==> src/rtl/pc_sequencer.sv <==
// Instruction fetch PC sequencer: drives a single-outstanding fetch request,
// steps the PC by 4 per delivered instruction, and applies taken-branch
// redirects either immediately or at the next handshake when a request is
// in flight.
module pc_sequencer #(
  parameter logic [7:0] RESET_PC = 8'h00,
  parameter int         CNT_W    = 16
) (
  input  logic             clk,
  input  logic             rst_n,
  input  logic             start,
  input  logic             halt,
  output logic             imem_req,
  output logic [7:0]       imem_addr,
  input  logic             imem_ready,
  output logic             instr_valid,
  input  logic             br_valid,
  input  logic             branch,
  input  logic             zero,
  input  logic [7:0]       br_pc,
  input  logic [63:0]      immgen,
  output logic [7:0]       pc,
  output logic             redirect,
  output logic [CNT_W-1:0] fetch_count,
  output logic [1:0]       state
);

  typedef enum logic [1:0] {
    S_IDLE = 2'd0,
    S_REQ  = 2'd1,
    S_HALT = 2'd2
  } state_e;

  state_e           state_q;
  logic [7:0]       pc_q;
  logic [7:0]       pend_pc_q;
  logic             pend_q;
  logic             halt_pend_q;
  logic             req_q;
  logic             iv_q;
  logic             rd_q;
  logic [CNT_W-1:0] cnt_q;

  logic       taken;
  logic       hs;
  logic [7:0] target;
  logic [7:0] seq_pc;
  logic       unused_imm;

  // Branch resolution, target arithmetic and handshake detect.
  assign taken      = br_valid & branch & zero;
  assign target     = br_pc + {immgen[6:0], 1'b0};
  assign seq_pc     = pc_q + 8'd4;
  assign hs         = req_q & imem_ready;
  // Only the low immediate bits steer the target.
  assign unused_imm = ^immgen[63:7];

  assign imem_req    = req_q;
  assign imem_addr   = pc_q;
  assign pc          = pc_q;
  assign instr_valid = iv_q;
  assign redirect    = rd_q;
  assign fetch_count = cnt_q;
  assign state       = state_q;

  // Fetch FSM with registered outputs; pending target holds a branch that
  // resolved while a request was stalled so the address stays stable.
  always_ff @(posedge clk or negedge rst_n) begin
    if (!rst_n) begin
      state_q     <= S_IDLE;
      pc_q        <= RESET_PC;
      pend_pc_q   <= 8'h00;
      pend_q      <= 1'b0;
      halt_pend_q <= 1'b0;
      req_q       <= 1'b0;
      iv_q        <= 1'b0;
      rd_q        <= 1'b0;
      cnt_q       <= '0;
    end else begin
      iv_q <= 1'b0;
      rd_q <= 1'b0;
      case (state_q)
        S_IDLE: begin
          if (taken) begin
            pc_q <= target;
            rd_q <= 1'b1;
          end
          if (start) begin
            state_q <= S_REQ;
            req_q   <= 1'b1;
          end
        end
        S_REQ: begin
          if (hs) begin
            if (taken) begin
              pc_q   <= target;
              rd_q   <= 1'b1;
              pend_q <= 1'b0;
            end else if (pend_q) begin
              pc_q   <= pend_pc_q;
              rd_q   <= 1'b1;
              pend_q <= 1'b0;
            end else begin
              pc_q  <= seq_pc;
              iv_q  <= 1'b1;
              cnt_q <= cnt_q + CNT_W'(1);
            end
            if (halt || halt_pend_q) begin
              state_q     <= S_HALT;
              req_q       <= 1'b0;
              halt_pend_q <= 1'b0;
            end
          end else begin
            if (taken) begin
              pend_pc_q <= target;
              pend_q    <= 1'b1;
            end
            if (halt) halt_pend_q <= 1'b1;
          end
        end
        S_HALT: begin
          if (taken) begin
            pc_q <= target;
            rd_q <= 1'b1;
          end
          if (start && !halt) begin
            state_q <= S_REQ;
            req_q   <= 1'b1;
          end
        end
        default: begin
          state_q     <= S_IDLE;
          req_q       <= 1'b0;
          pend_q      <= 1'b0;
          halt_pend_q <= 1'b0;
        end
      endcase
    end
  end

endmodule

==> config.mk <==
export PLATFORM = ihp-sg13g2
export DESIGN_NAME = pc_sequencer
export DESIGN_NICKNAME = d
export VERILOG_FILES = /design/src/rtl/pc_sequencer.sv
export SDC_FILE = /design/constraint.sdc
export NUM_CORES = 1
export LEC_CHECK = 0
export BUFFER_PORTS_ARGS = -buffer_cell sg13g2_buf_2
export CORE_ASPECT_RATIO = 1.1
export CORE_MARGIN = 20
export CORE_UTILIZATION = 25
export CTS_CLUSTER_DIAMETER = 80
export CTS_CLUSTER_SIZE = 7
export DETAILED_ROUTE_END_ITERATION = 16
export GPL_ROUTABILITY_DRIVEN = 0
export GPL_TIMING_DRIVEN = 0
export SLEW_MARGIN = 10
export SYNTH_ARGS = -nofsm -noshare
export SYNTH_HDL_FRONTEND = slang
export SYNTH_SLANG_ARGS = --single-unit
==> constraint.sdc <==
create_clock -name clk -period 3.13 [get_ports clk]
set_clock_uncertainty 0.2 [all_clocks]
set_input_delay 0.4695 -clock clk [delete_from_list [all_inputs] [get_ports clk]]
set_output_delay 0.4695 -clock clk [all_outputs]
set_load 0.01 [all_outputs]
After elaboration in Yosys (flattened, before gate mapping)
Index checks and enable logic that the tools add are counted.
{ "word_totals": {"ff_bits": 39, "latch_bits": 0, "ramBits": 0, "rom_bits": 0, "elab_cells": 71, "memories": 0} }
{ "op_classes": {"addsub": 3, "n_mul": 0, "div": 0, "magnitude_cmp": 0, "n_eq_ne": 10, "shift": 0, "n_mux": 30, "bitwise_logic": 7, "n_reduce_logical": 12} }
{ "ops": {"columns": ["cell", "n"], "rows": [
  ["$mux 8", 4],
  ["$add 16x1->16 const B", 1],
  ["$mux 1", 16],
  ["$pmux 8 s2", 1],
  ["$ne 3x3->1 const B", 3],
  ["$reduce_and 3->1", 3],
  ["$add 8x3->8 const B", 1],
  ["$add 8x8->8", 1],
  ["$mux 2", 4],
  ["$ne 2x2->1 const B", 4],
  ["$reduce_and 4->1", 2],
  ["$pmux 1 s2", 3],
  ["$pmux 2 s3", 1],
  ["$not 1->1", 4],
  ["$and 1x1->1", 3],
  ["$pmux 1 s3", 1],
  ["$eq 2x1->1 const B", 1],
  ["$eq 2x2->1 const B", 1],
  ["$logic_not 2->1", 1],
  ["$ne 2x1->1 const B", 1],
  ["$reduce_and 2->1", 1],
  ["$reduce_bool 2->1", 1],
  ["$reduce_or 2->1", 1],
  ["$logic_and 1x1->1", 1],
  ["other kinds (2)", 2]
]} }

Depth between registers and ports, before layout
Gate-level depths: netlist (run 1).
{ "logic_depth": {"word_depth": 5, "mapped_depth": 9, "depth_no_buf": 7} }

Least setup slack after synthesis (run 1)
Ideal clock, no wire load.
{ "synth_timing": {"path_kind": "in2reg", "startpoint": "in zero", "endpoint": "reg cnt_q[12], in the netlist fetch_count[12]", "setup_time_ns": 0.123, "arrival_time_ns": 1.658, "t_required_ns": 2.807, "path_slack_ns": 1.149, "stages": 8, "cell_sequence": "and3_1 -> buf_4 -> nor4_2 -> nand4_1 -> nor3_2 -> nand4_1 -> or2_1 -> xnor2_1"} }
{ "synth_between": {"elab_chain_len": 3} }
{ "synth_rtl": {"columns": ["item", "line", "rtl"], "rows": [
  ["from (decl)", "19", "input logic zero,"],
  ["$and 1x1->1", "51", "assign taken = br_valid & branch & zero;"],
  ["$not 1->1 (no line)", null, null],
  ["$reduce_and 4->1 (no line)", null, null],
  ["to (signal assigned)", "106", "cnt_q <= cnt_q + CNT_W'(1);"],
  ["to (decl)", "42", "logic [CNT_W-1:0] cnt_q;"]
]} }
Every way passes these cells.
A chain may end at the register's enable or synchronous reset.

Worst setup path in the final report (run 1)
{ "layout_timing": {"startpoint": "reg state_q[0], in the netlist state[0]", "endpoint": "reg cnt_q[12], in the netlist fetch_count[12]"} }
{ "layout_between": {"elab_chain_len": 2} }
{ "layout_rtl": {"columns": ["item", "line", "rtl"], "rows": [
  ["from (decl)", "34", "state_e state_q;"],
  ["from (signal assigned)", "70", "state_q <= S_IDLE;"],
  ["from (signal assigned)", "89", "state_q <= S_REQ;"],
  ["from (signal assigned)", "109", "state_q <= S_HALT;"],
  ["$eq 2x1->1", "82", "case (state_q)"],
  ["$reduce_and 4->1 (no line)", null, null]
]} }
Every way passes these cells.

==> results of run 1 <==
[worst max-delay path: cells and delay by family, from the launching register on]
family                 cells  cell delay [ns]
AND/OR/NAND/NOR            6             1.23
XOR/XNOR                   1             0.09
flip-flops                 1             0.21
buffers and inverters      2             0.23
[worst paths after layout]
kind                              from         endpoint  slack, ns  depth (start not counted)
min in group asynchronous        rst_n  fetch_count[14]       0.40                          2
hold reg to reg            halt_pend_q      halt_pend_q       0.08                          2
setup / recovery              state[0]  fetch_count[12]       1.03                          9
max in group asynchronous        rst_n  fetch_count[11]       2.03                          3
setup reg to reg              state[0]  fetch_count[12]       1.03                          9
hold / removal             halt_pend_q      halt_pend_q       0.08                          2
[kinds of logic (layout without fill, tap and decap cells)]
family                    Yosys count  after routing  synth area share (%)
buffers and inverters              27            107                  5.19
DFF                                38             38                  49.3
and+or+nand+nor                    82             82                  19.6
muxes                               5              5                  2.40
xor gates and xnor gates           30             30                  11.5
AOI/OAI and AO/OA                  47             47                  12.0
[stage by stage]
step / setup slack [ns] / hold WS [ns]
detailed placement: 0.853 / 0.0756
CTS: 0.986 / 0.0872
global route: 0.807 / 0.105
floorplan: 1.15 / 0.0624
finish: 1.03 / 0.0839
global placement: 0.885 / 0.0717
[final cells by class]
cell class / instances / area [um^2] / area share (%)
inverters: 13 / 70.8 / 1.56
plain buffers: 14 / 125 / 2.77
flip-flops and latches: 38 / 1860 / 41.1
repair buffers: 69 / 608 / 13.4
clock buffers: 9 / 131 / 2.89
clock inverters: 2 / 10.9 / 0.240
multi-input cells: 164 / 1720 / 38.0
[power groups by stage]
stage | sequential, mW | clock [mW] | combinational, mW
6_report | 0.949 | 0.217 | 0.535
3_5_place_dp | 0.960 | 0 | 0.541
5_1_grt | 0.966 | 0.240 | 0.590
2_1_floorplan | 0.955 | 0 | 0.313
3_3_place_gp | 0.955 | 0 | 0.515
4_1_cts | 0.952 | 0.222 | 0.543
[cell usage in the layout (no fill, tap or decap)]
cell	instances
nand3b_1	1
buf_2	59
a21o_1	2
nand2b_1	5
xor2_1	5
and2_1	4
nor2b_1	2
nor3_1	3
and4_1	2
o21ai_1	18
or3_1	4
nor4_1	1
nand4_1	3
a22oi_1	4
nor4_2	1
buf_1	22
dfrbpq_1	38
nand2b_2	1
inv_1	15
buf_4	10
mux2_1	5
nor3_2	1
nand2_1	25
nor2_1	14
a21oi_1	21
buf_8	1
and3_1	2
a221oi_1	2
xnor2_1	25
nand3_1	11
or2_1	2
[registers in the layout, summed over array words and instances, names as in the netlist]
signal	cells
pend_q	1
halt_pend_q	1
instr_valid	1
state	2
imem_addr	8
pend_pc_q	8
redirect	1
fetch_count	16
[layer usage]
metal / share of wire, % / vias up / GRT usage [%]
Metal1: - / 964 / -
Metal5: 0 / - / 0
Metal3: 44 / 50 / 6.12
Metal4: 4.0 / 0 / 0
Metal2: 52 / 757 / 9.71
==> reports/metrics.cfg, run 1 <==
[outcome]
outcome=finished, final reports clean

[drt]
route.detailed.drc=0
ant_nets=0
first_iter_violations=81
route.metal4.wl_um=302
wirelength_mm=7.61
viasPerCell=5.73
wl_per_cell_um=24.6
dr.pass1.iters=4
wl_metal3_mm=3.33
via_count=1771
wirelength_metal2_mm=3.98

[power_and_ir_drop]
p_seq_share_pct=55.8
intPower_mw=1.22
switchingPower_mw=0.475
p_comb_share_pct=31.4
max-vdd-ir-drop_uv=4690
leakage_nw=647
power_density_nw_per_um2=376
swShare_pct=27.9
power_mw=1.70
clockPowerShare_pct=12.7

[global_route]
grt_usage_pct=3.87
overflow=0
grt_pass1_wl_mm=11.2
grt_start_max_net_pins=9
antenna_found_initial=0
first_global_vias=1732

[sta]
timing.final.max_slew_violations=0
drv_fanout=0
period_minus_slack_ns=2.10
setup_viol=0
tightest_slew_ns=0.533
hold_viol=0
fin_tns_setup_ns=0
slew_headroom_pct=78.8
rsz0062_at_grt=false
max_freq_mhz=477
finalCritPeriodShare_pct=67.0

[synth]
synth_cells=229
synth_fp_nets=309
synth_commonest_cells=dfrbpq_1, nand2_1, xnor2_1, a21oi_1, o21ai_1
synth.most_common_cell=dfrbpq_1
syn_area_um2=3780
synth_area_leaders=dfrbpq_1, xnor2_1, a21oi_1
ys_ff_latch=38
synth_cell_type_count=30
netlist.area_leader.share_pct=49.3
syn_avg_cell_area_um2=16.5
synth-main-ff-cell=dfrbpq_1
yosysTopAreaCell=dfrbpq_1
yosysWarnings=1
ys_seq_area_share_pct=49.3

[place]
placed_area_um2=4390
dp_hpwl_mm=6.21
dpl.cell_count=298
numPortBuffers=59

[floorplanning]
rows=33
dieHeight_um=169
io_pins=117
design.core.area_um2=14500
die_x_um=157
taps=0
start_util_pct=26.0
die_area_um2=26600

[finish]
num-fill-cells=968
syn2layout_area_growth_pct=19.8
fin_cells=309
layout.nets=389
final_layout_size_suffix_gt1_share_pct=23.6
final_area_um2=4530
postLayoutCoreUtil_pct=31.1
num_antenna_cells=0

[worst_setup_path]
required_ns=3.03
crit_path_frequent_cell=nand4_1
crit_chain=buf_8 > buf_1 > nand2b_2 > nor4_2 > nand4_1 > nor3_2 > nand4_1 > or2_1 > xnor2_1
worstSetupPathType=reg -> reg
path_max_fanout=8
cpMaxStageDelayCell=nor4_2
arrival_ns=2.00
worst_setup_path_start_kind=register
endpoint_kind=register
max_stage_delay_ns=0.30

[hold_path]
hp-class=reg -> reg

[clock_tree]
cts_sinks=38
clock-root-buffer=buf_4
cts_buffers=9
cts_resized=0
cts_max_level=3
clk_latency_ns=0.22
cts_hold_buf=0
cts_tree=built
cts_setup_buffers=0
clkTransAtPathRegs_ns=0.04
cts_buffer_depth=2

[flow_run]
max_cap_violations=0

Power figures use the tool's default switching activity.
==> run 2, diff against run 1 <==
Settings changed: ABC_AREA from default to 1.
Clock period 3.13 ns to 1.8 ns, I/O delays scaled along.
==> reports/metrics.cfg, run 2 <==
[floorplanning]
dieHeight_um=166  ; -1.9%
start_util_pct=26.1  ; +0.16 points
die_x_um=154  ; -1.8%
die_area_um2=25600  ; -3.7%
taps=0  ; unchanged
design.core.area_um2=13800  ; -5.4%
rows=32  ; -3.0%
io_pins=117  ; unchanged

[drt]
route.detailed.drc=0  ; unchanged
via_count=1702  ; -3.9%
wl_metal3_mm=2.95  ; -11%
first_iter_violations=94  ; +16%
wl_per_cell_um=22.2  ; -9.7%
route.metal4.wl_um=114  ; -62%
wirelength_mm=7.20  ; -5.3%
viasPerCell=5.25  ; -8.3%
wirelength_metal2_mm=4.14  ; +4.0%
ant_nets=0  ; unchanged
dr.pass1.iters=4  ; unchanged

[synth]
synthSimpleGateAreaFrac_pct=18.2  ; -1.5 points
synth_cell_type_count=24  ; -20%
synth_comb_area_leader=simple AND/OR/NAND/NOR gates
synth_fp_nets=302  ; -2.3%
yosysWarnings=1  ; unchanged
syn_area_um2=3590  ; -4.9%
ys_seq_area_share_pct=51.8  ; +2.5 points
ys_ff_latch=38  ; unchanged
yosysTopAreaCell=dfrbpq_1
synth.most_common_cell=dfrbpq_1
synth_cells=222  ; -3.1%
synth_area_leaders=dfrbpq_1, nand2_1, xor2_1
synth-main-ff-cell=dfrbpq_1
syn_avg_cell_area_um2=16.2  ; -1.9%
muxShareOfSynthArea_pct=3.53  ; +1.1 points
synth-xor-area-share_pct=9.69  ; -1.8 points
netlist.area_leader.share_pct=51.8  ; +2.5 points
synth_commonest_cells=dfrbpq_1, nand2_1, inv_1, o21ai_1
synth_compound_area_share_pct=9.79  ; -2.2 points

[clock_tree]
cts_buffers=9  ; unchanged
clkTransAtPathRegs_ns=0.04  ; about the same
clock-root-buffer=buf_4
clk_latency_ns=0.23  ; about the same
cts_buffer_depth=2  ; unchanged
cts_max_level=3  ; unchanged
cts_tree=built
cts_sinks=38  ; unchanged

[worst_setup_path]
arrival_ns=1.58  ; -0.42 ns
crit_chain=buf_16 > inv_8 > buf_16 > nand4_1 > buf_2 > nor3_2 > nand3_1 > nor3_2 > nand3_1 > buf_1 > nor2_2 > buf_1 > nor2_1 > nor2_1
worstSetupPathType=reg -> reg
worst_setup_path_start_kind=register
max_stage_delay_ns=0.21  ; -0.09 ns
endpoint_kind=register
r2r_cells=14  ; +5
cpMaxStageDelayCell=dfrbpq_2
required_ns=1.70  ; -1.33 ns
path_max_fanout=4  ; -4

[sta]
tightest_slew_ns=0.232  ; -0.301 ns
max_freq_mhz=597  ; +25%
finalCritPeriodShare_pct=93.1  ; +26 points
fin_tns_setup_ns=0  ; unchanged
slew_headroom_pct=90.8  ; +12 points
drv_fanout=0  ; unchanged
hold_viol=0  ; unchanged
setup_viol=0  ; unchanged
period_minus_slack_ns=1.68  ; -0.423 ns
timing.final.max_slew_violations=0  ; unchanged

[power_and_ir_drop]
power_density_nw_per_um2=641  ; +71%
leakage_nw=591  ; -8.7%
max-vdd-ir-drop_uv=5120  ; +9.3%

[global_route]
grt_usage_pct=3.87  ; +0.0087 points
overflow=0  ; unchanged
first_global_vias=1690  ; -2.4%
grt_start_max_net_pins=9  ; unchanged
antenna_found_initial=0  ; unchanged
grt_pass1_wl_mm=11.0  ; -1.2%

[finish]
mostFrequentLayoutCells=buf_2, buf_1, nand2_1, dfrbpq_1, inv_1
largest_reg_flops=16  ; unchanged
syn2layout_area_growth_pct=27.6
num_antenna_cells=0  ; unchanged
final_layout_size_suffix_gt1_share_pct=26.5  ; +2.9 points
layout.nets=399  ; +2.6%
postLayoutCoreUtil_pct=33.3  ; +2.2 points
layout_commonest_cell=buf_2

[outcome]
outcome=finished, final reports clean

[place]
dp_hpwl_mm=5.59  ; -10%
numPortBuffers=59  ; unchanged

[hold_path]
min_path_cells=3  ; +1
hp-class=in -> reg

[flow_run]
max_cap_violations=0  ; unchanged

==> run 2: cell count changes after synthesis, moves of 4 or more <==
cell	before	now
xor2_1	5	13
xnor2_1	25	11
inv_1	13	22
or3_1	4	0
a21oi_1	21	16
nand2_1	25	34
==> run 2: final cells by class <==
cell class,count,area (um^2)
Buffer,11,79.8
Clock buffer,14,167
Clock inverter,2,10.9
Fill cell,932,9180
Inverter,24,149
Multi-Input combinational cell,148,1490
Sequential cell,38,1870
Timing Repair Buffer,87,816
==> run 2: what timing repair did <==
item,4_1_cts,5_1_grt
gates resized for setup,8,7
setup buffers,11,8
pin swaps,8,7
endpoints found under the setup margin,10,5
hold buffers,0,0
==> run 2: layer usage <==
metal   part of all wire (%)  GRT usage [%]  up-vias
Metal2                    57           10.3      744
Metal5                     0              0        -
Metal4                   1.6              0        0
Metal3                    41           5.68       24
Metal1                     -              -      934
==> run 2: stage by stage <==
| stage | cells | power [mW] | setup slack (ns) | instance area, um^2 | hold WS (ns) |
|---|---|---|---|---|---|
| after CTS | 317 | 2.94 | 0.0177 | 4500 | 0.0374 |
| after floorplan | 222 | 2.13 | -0.00704 | 3600 | 0.0679 |
| after detailed placement | 291 | 2.50 | -0.692 | 4200 | 0.0826 |
| after global routing | 324 | 3.11 | -0.0209 | 4580 | 0.0314 |
| final | 324 | 2.94 | 0.125 | 4580 | 0.0435 |
| after global placement | 281 | 2.46 | -0.358 | 4130 | 0.0790 |
==> run 2: cell families (layout without fill, tap and decap cells) <==
family,Yosys count,in the layout
AOI/OAI and AO/OA,38,38
and+or+nand+nor,79,79
buffers and inverters,36,138
muxes,7,7
DFF,38,38
xor gates and xnor gates,24,24
==> run 2: worst max-delay path: cells and delay by family (launching register included) <==
family,cells,cell delay (ns)
buf+inv,6,0.47
simple gates,8,0.68
flops,1,0.21
==> run 2: power breakdown <==
group / internal, mW / switching, mW / total [mW]
Combinational: 0.428 / 0.458 / 0.886
Clock: 0.218 / 0.198 / 0.416
Sequential: 1.50 / 0.132 / 1.64
==> run 2: path summary, 6_finish.rpt <==
kind                                 from              end  slack, ns
setup / recovery                   pend_q  fetch_count[13]       0.12
hold / removal                   br_pc[0]     pend_pc_q[0]       0.04
setup reg to reg                   pend_q  fetch_count[13]       0.12
hold reg to reg            fetch_count[2]   fetch_count[2]       0.09
max in group asynchronous           rst_n     pend_pc_q[6]       0.86
min in group asynchronous           rst_n         state[0]       0.23
==> run 3, diff against run 2 <==
Settings changed: CTS_BUF_LIST from default to sg13g2_buf_8.
==> reports/metrics.cfg, run 3 (synthesized netlist as in run 2, its figures left out) <==
[drt]
ant_nets=0  ; unchanged
route.detailed.drc=0  ; unchanged
viasPerCell=5.30  ; +0.85%
first_iter_violations=45  ; -52%
via_count=1690  ; -0.71%
wirelength_mm=7.15  ; -0.75%
dr.pass1.iters=4  ; unchanged
wl_per_cell_um=22.4  ; +0.81%

[clock_tree]
cts_buffer_depth=2  ; unchanged
cts_tree=built
clock-root-buffer=buf_8
cts_max_level=3  ; unchanged
clkTransAtPathRegs_ns=0.03  ; about the same
cts_sinks=38  ; unchanged
cts_buffers=9  ; unchanged
clk_latency_ns=0.17  ; -0.06 ns

[hold_path]
hp-class=reg -> reg

[worst_setup_path]
arrival_ns=1.54  ; -0.04 ns
crit_chain=buf_16 > inv_8 > buf_8 > nand4_1 > buf_2 > nor3_2 > nand3_1 > nor3_2 > nand3_1 > nor3_2 > nand3_1 > nand2_1
cpMaxStageDelayCell=dfrbpq_2
required_ns=1.66  ; -0.04 ns
worstSetupPathType=reg -> reg
path_max_fanout=8  ; +4
endpoint_kind=register
worst_setup_path_start_kind=register
max_stage_delay_ns=0.20  ; about the same

[sta]
hold_viol=0  ; unchanged
drv_fanout=0  ; unchanged
max_freq_mhz=595  ; -0.40%
slew_headroom_pct=90.9  ; +0.14 points
whs_ns=0.0882  ; +0.0448 ns
tightest_slew_ns=0.228  ; -0.00359 ns
fin_tns_setup_ns=0  ; unchanged
finalCritPeriodShare_pct=93.4  ; +0.37 points
setup_viol=0  ; unchanged
period_minus_slack_ns=1.68  ; +0.00670 ns
timing.final.max_slew_violations=0  ; unchanged

[floorplanning]
taps=0  ; unchanged
design.core.area_um2=13800  ; unchanged
die_area_um2=25600  ; unchanged
rows=32  ; unchanged
start_util_pct=26.1  ; unchanged
die_x_um=154  ; unchanged
io_pins=117  ; unchanged
dieHeight_um=166  ; unchanged

[place]
numPortBuffers=59  ; unchanged
dp_hpwl_mm=5.59  ; unchanged

[outcome]
outcome=finished, final reports clean

[finish]
final_layout_size_suffix_gt1_share_pct=25.7  ; -0.84 points
postLayoutCoreUtil_pct=33.4  ; +0.040 points
largest_reg_flops=16  ; unchanged
layout.nets=394  ; -1.3%
syn2layout_area_growth_pct=27.7
layout_commonest_cell=buf_2
num_antenna_cells=0  ; unchanged
mostFrequentLayoutCells=buf_2, dfrbpq_1, nand2_1

[global_route]
grt_start_max_net_pins=9  ; unchanged
overflow=0  ; unchanged
grt_usage_pct=3.88  ; about the same
grt_pass1_wl_mm=11.0  ; -0.52%
first_global_vias=1672  ; -1.1%
antenna_found_initial=0  ; unchanged

[power_and_ir_drop]
max-vdd-ir-drop_uv=4830  ; -5.8%
power_density_nw_per_um2=680  ; +6.0%
power_mw=3.12  ; +6.2%
leakage_nw=594  ; +0.46%

[flow_run]
max_cap_violations=0  ; unchanged

## run 3: cell types whose count changed in the layout (fill, tap and decap cells not counted), sizes merged
cell  change
inv       +5
buf      -10
## run 3: layout make-up
class | count | area [um^2]
buffer | 11 | 79.8
clock buffer | 9 | 212
clock inverter | 7 | 38.1
fill | 924 | 9170
inverter | 24 | 149
multi-input combinational | 148 | 1490
sequential | 38 | 1870
timing repair buffer | 82 | 758
## run 3: report_power, final
group | internal (mW) | switching [mW]
Clock | 0.378 | 0.233
Sequential | 1.50 | 0.131
Combinational | 0.420 | 0.455
Total | 2.30 | 0.819
## run 3: worst max-delay path: cells and delay by family, from the launching register on
family | cells | cell delay, ns
AND/OR/NAND/NOR | 8 | 0.88
buffers and inverters | 4 | 0.28
flip-flops | 1 | 0.20
## run 3: timing repair
item / 4_1_cts / 5_1_grt
setup buffers: 10 / 4
gates resized for setup: 7 / 3
pin swaps: 8 / 6
hold buffers: 0 / 0
endpoints found under the setup margin: 9 / 5
## run 3: final timing paths
check	from	end	slack, ns	cells after the start
max in group asynchronous	rst_n	pend_pc_q[6]	0.80	3
max	pend_q	fetch_count[15]	0.12	12
min reg2reg	pend_pc_q[0]	pend_pc_q[0]	0.09	2
min	pend_pc_q[0]	pend_pc_q[0]	0.09	2
min in group asynchronous	rst_n	state[0]	0.29	2
max reg2reg	pend_q	fetch_count[15]	0.12	12
## run 3: per-stage QoR
stage	instances	worst slack [ns]	area, um^2
floorplan	222	-0.00704	3600
global placement	281	-0.358	4130
detailed placement	291	-0.692	4200
CTS	316	0.0166	4560
global route	319	-0.0170	4590
finish	319	0.118	4590
## run 3: routing by layer
metal,vias up,GRT usage [%],wire [um]
Metal4,0,0,109
Metal3,26,5.71,2930
Metal5,-,0,0
Metal1,929,-,-
Metal2,735,10.3,4110
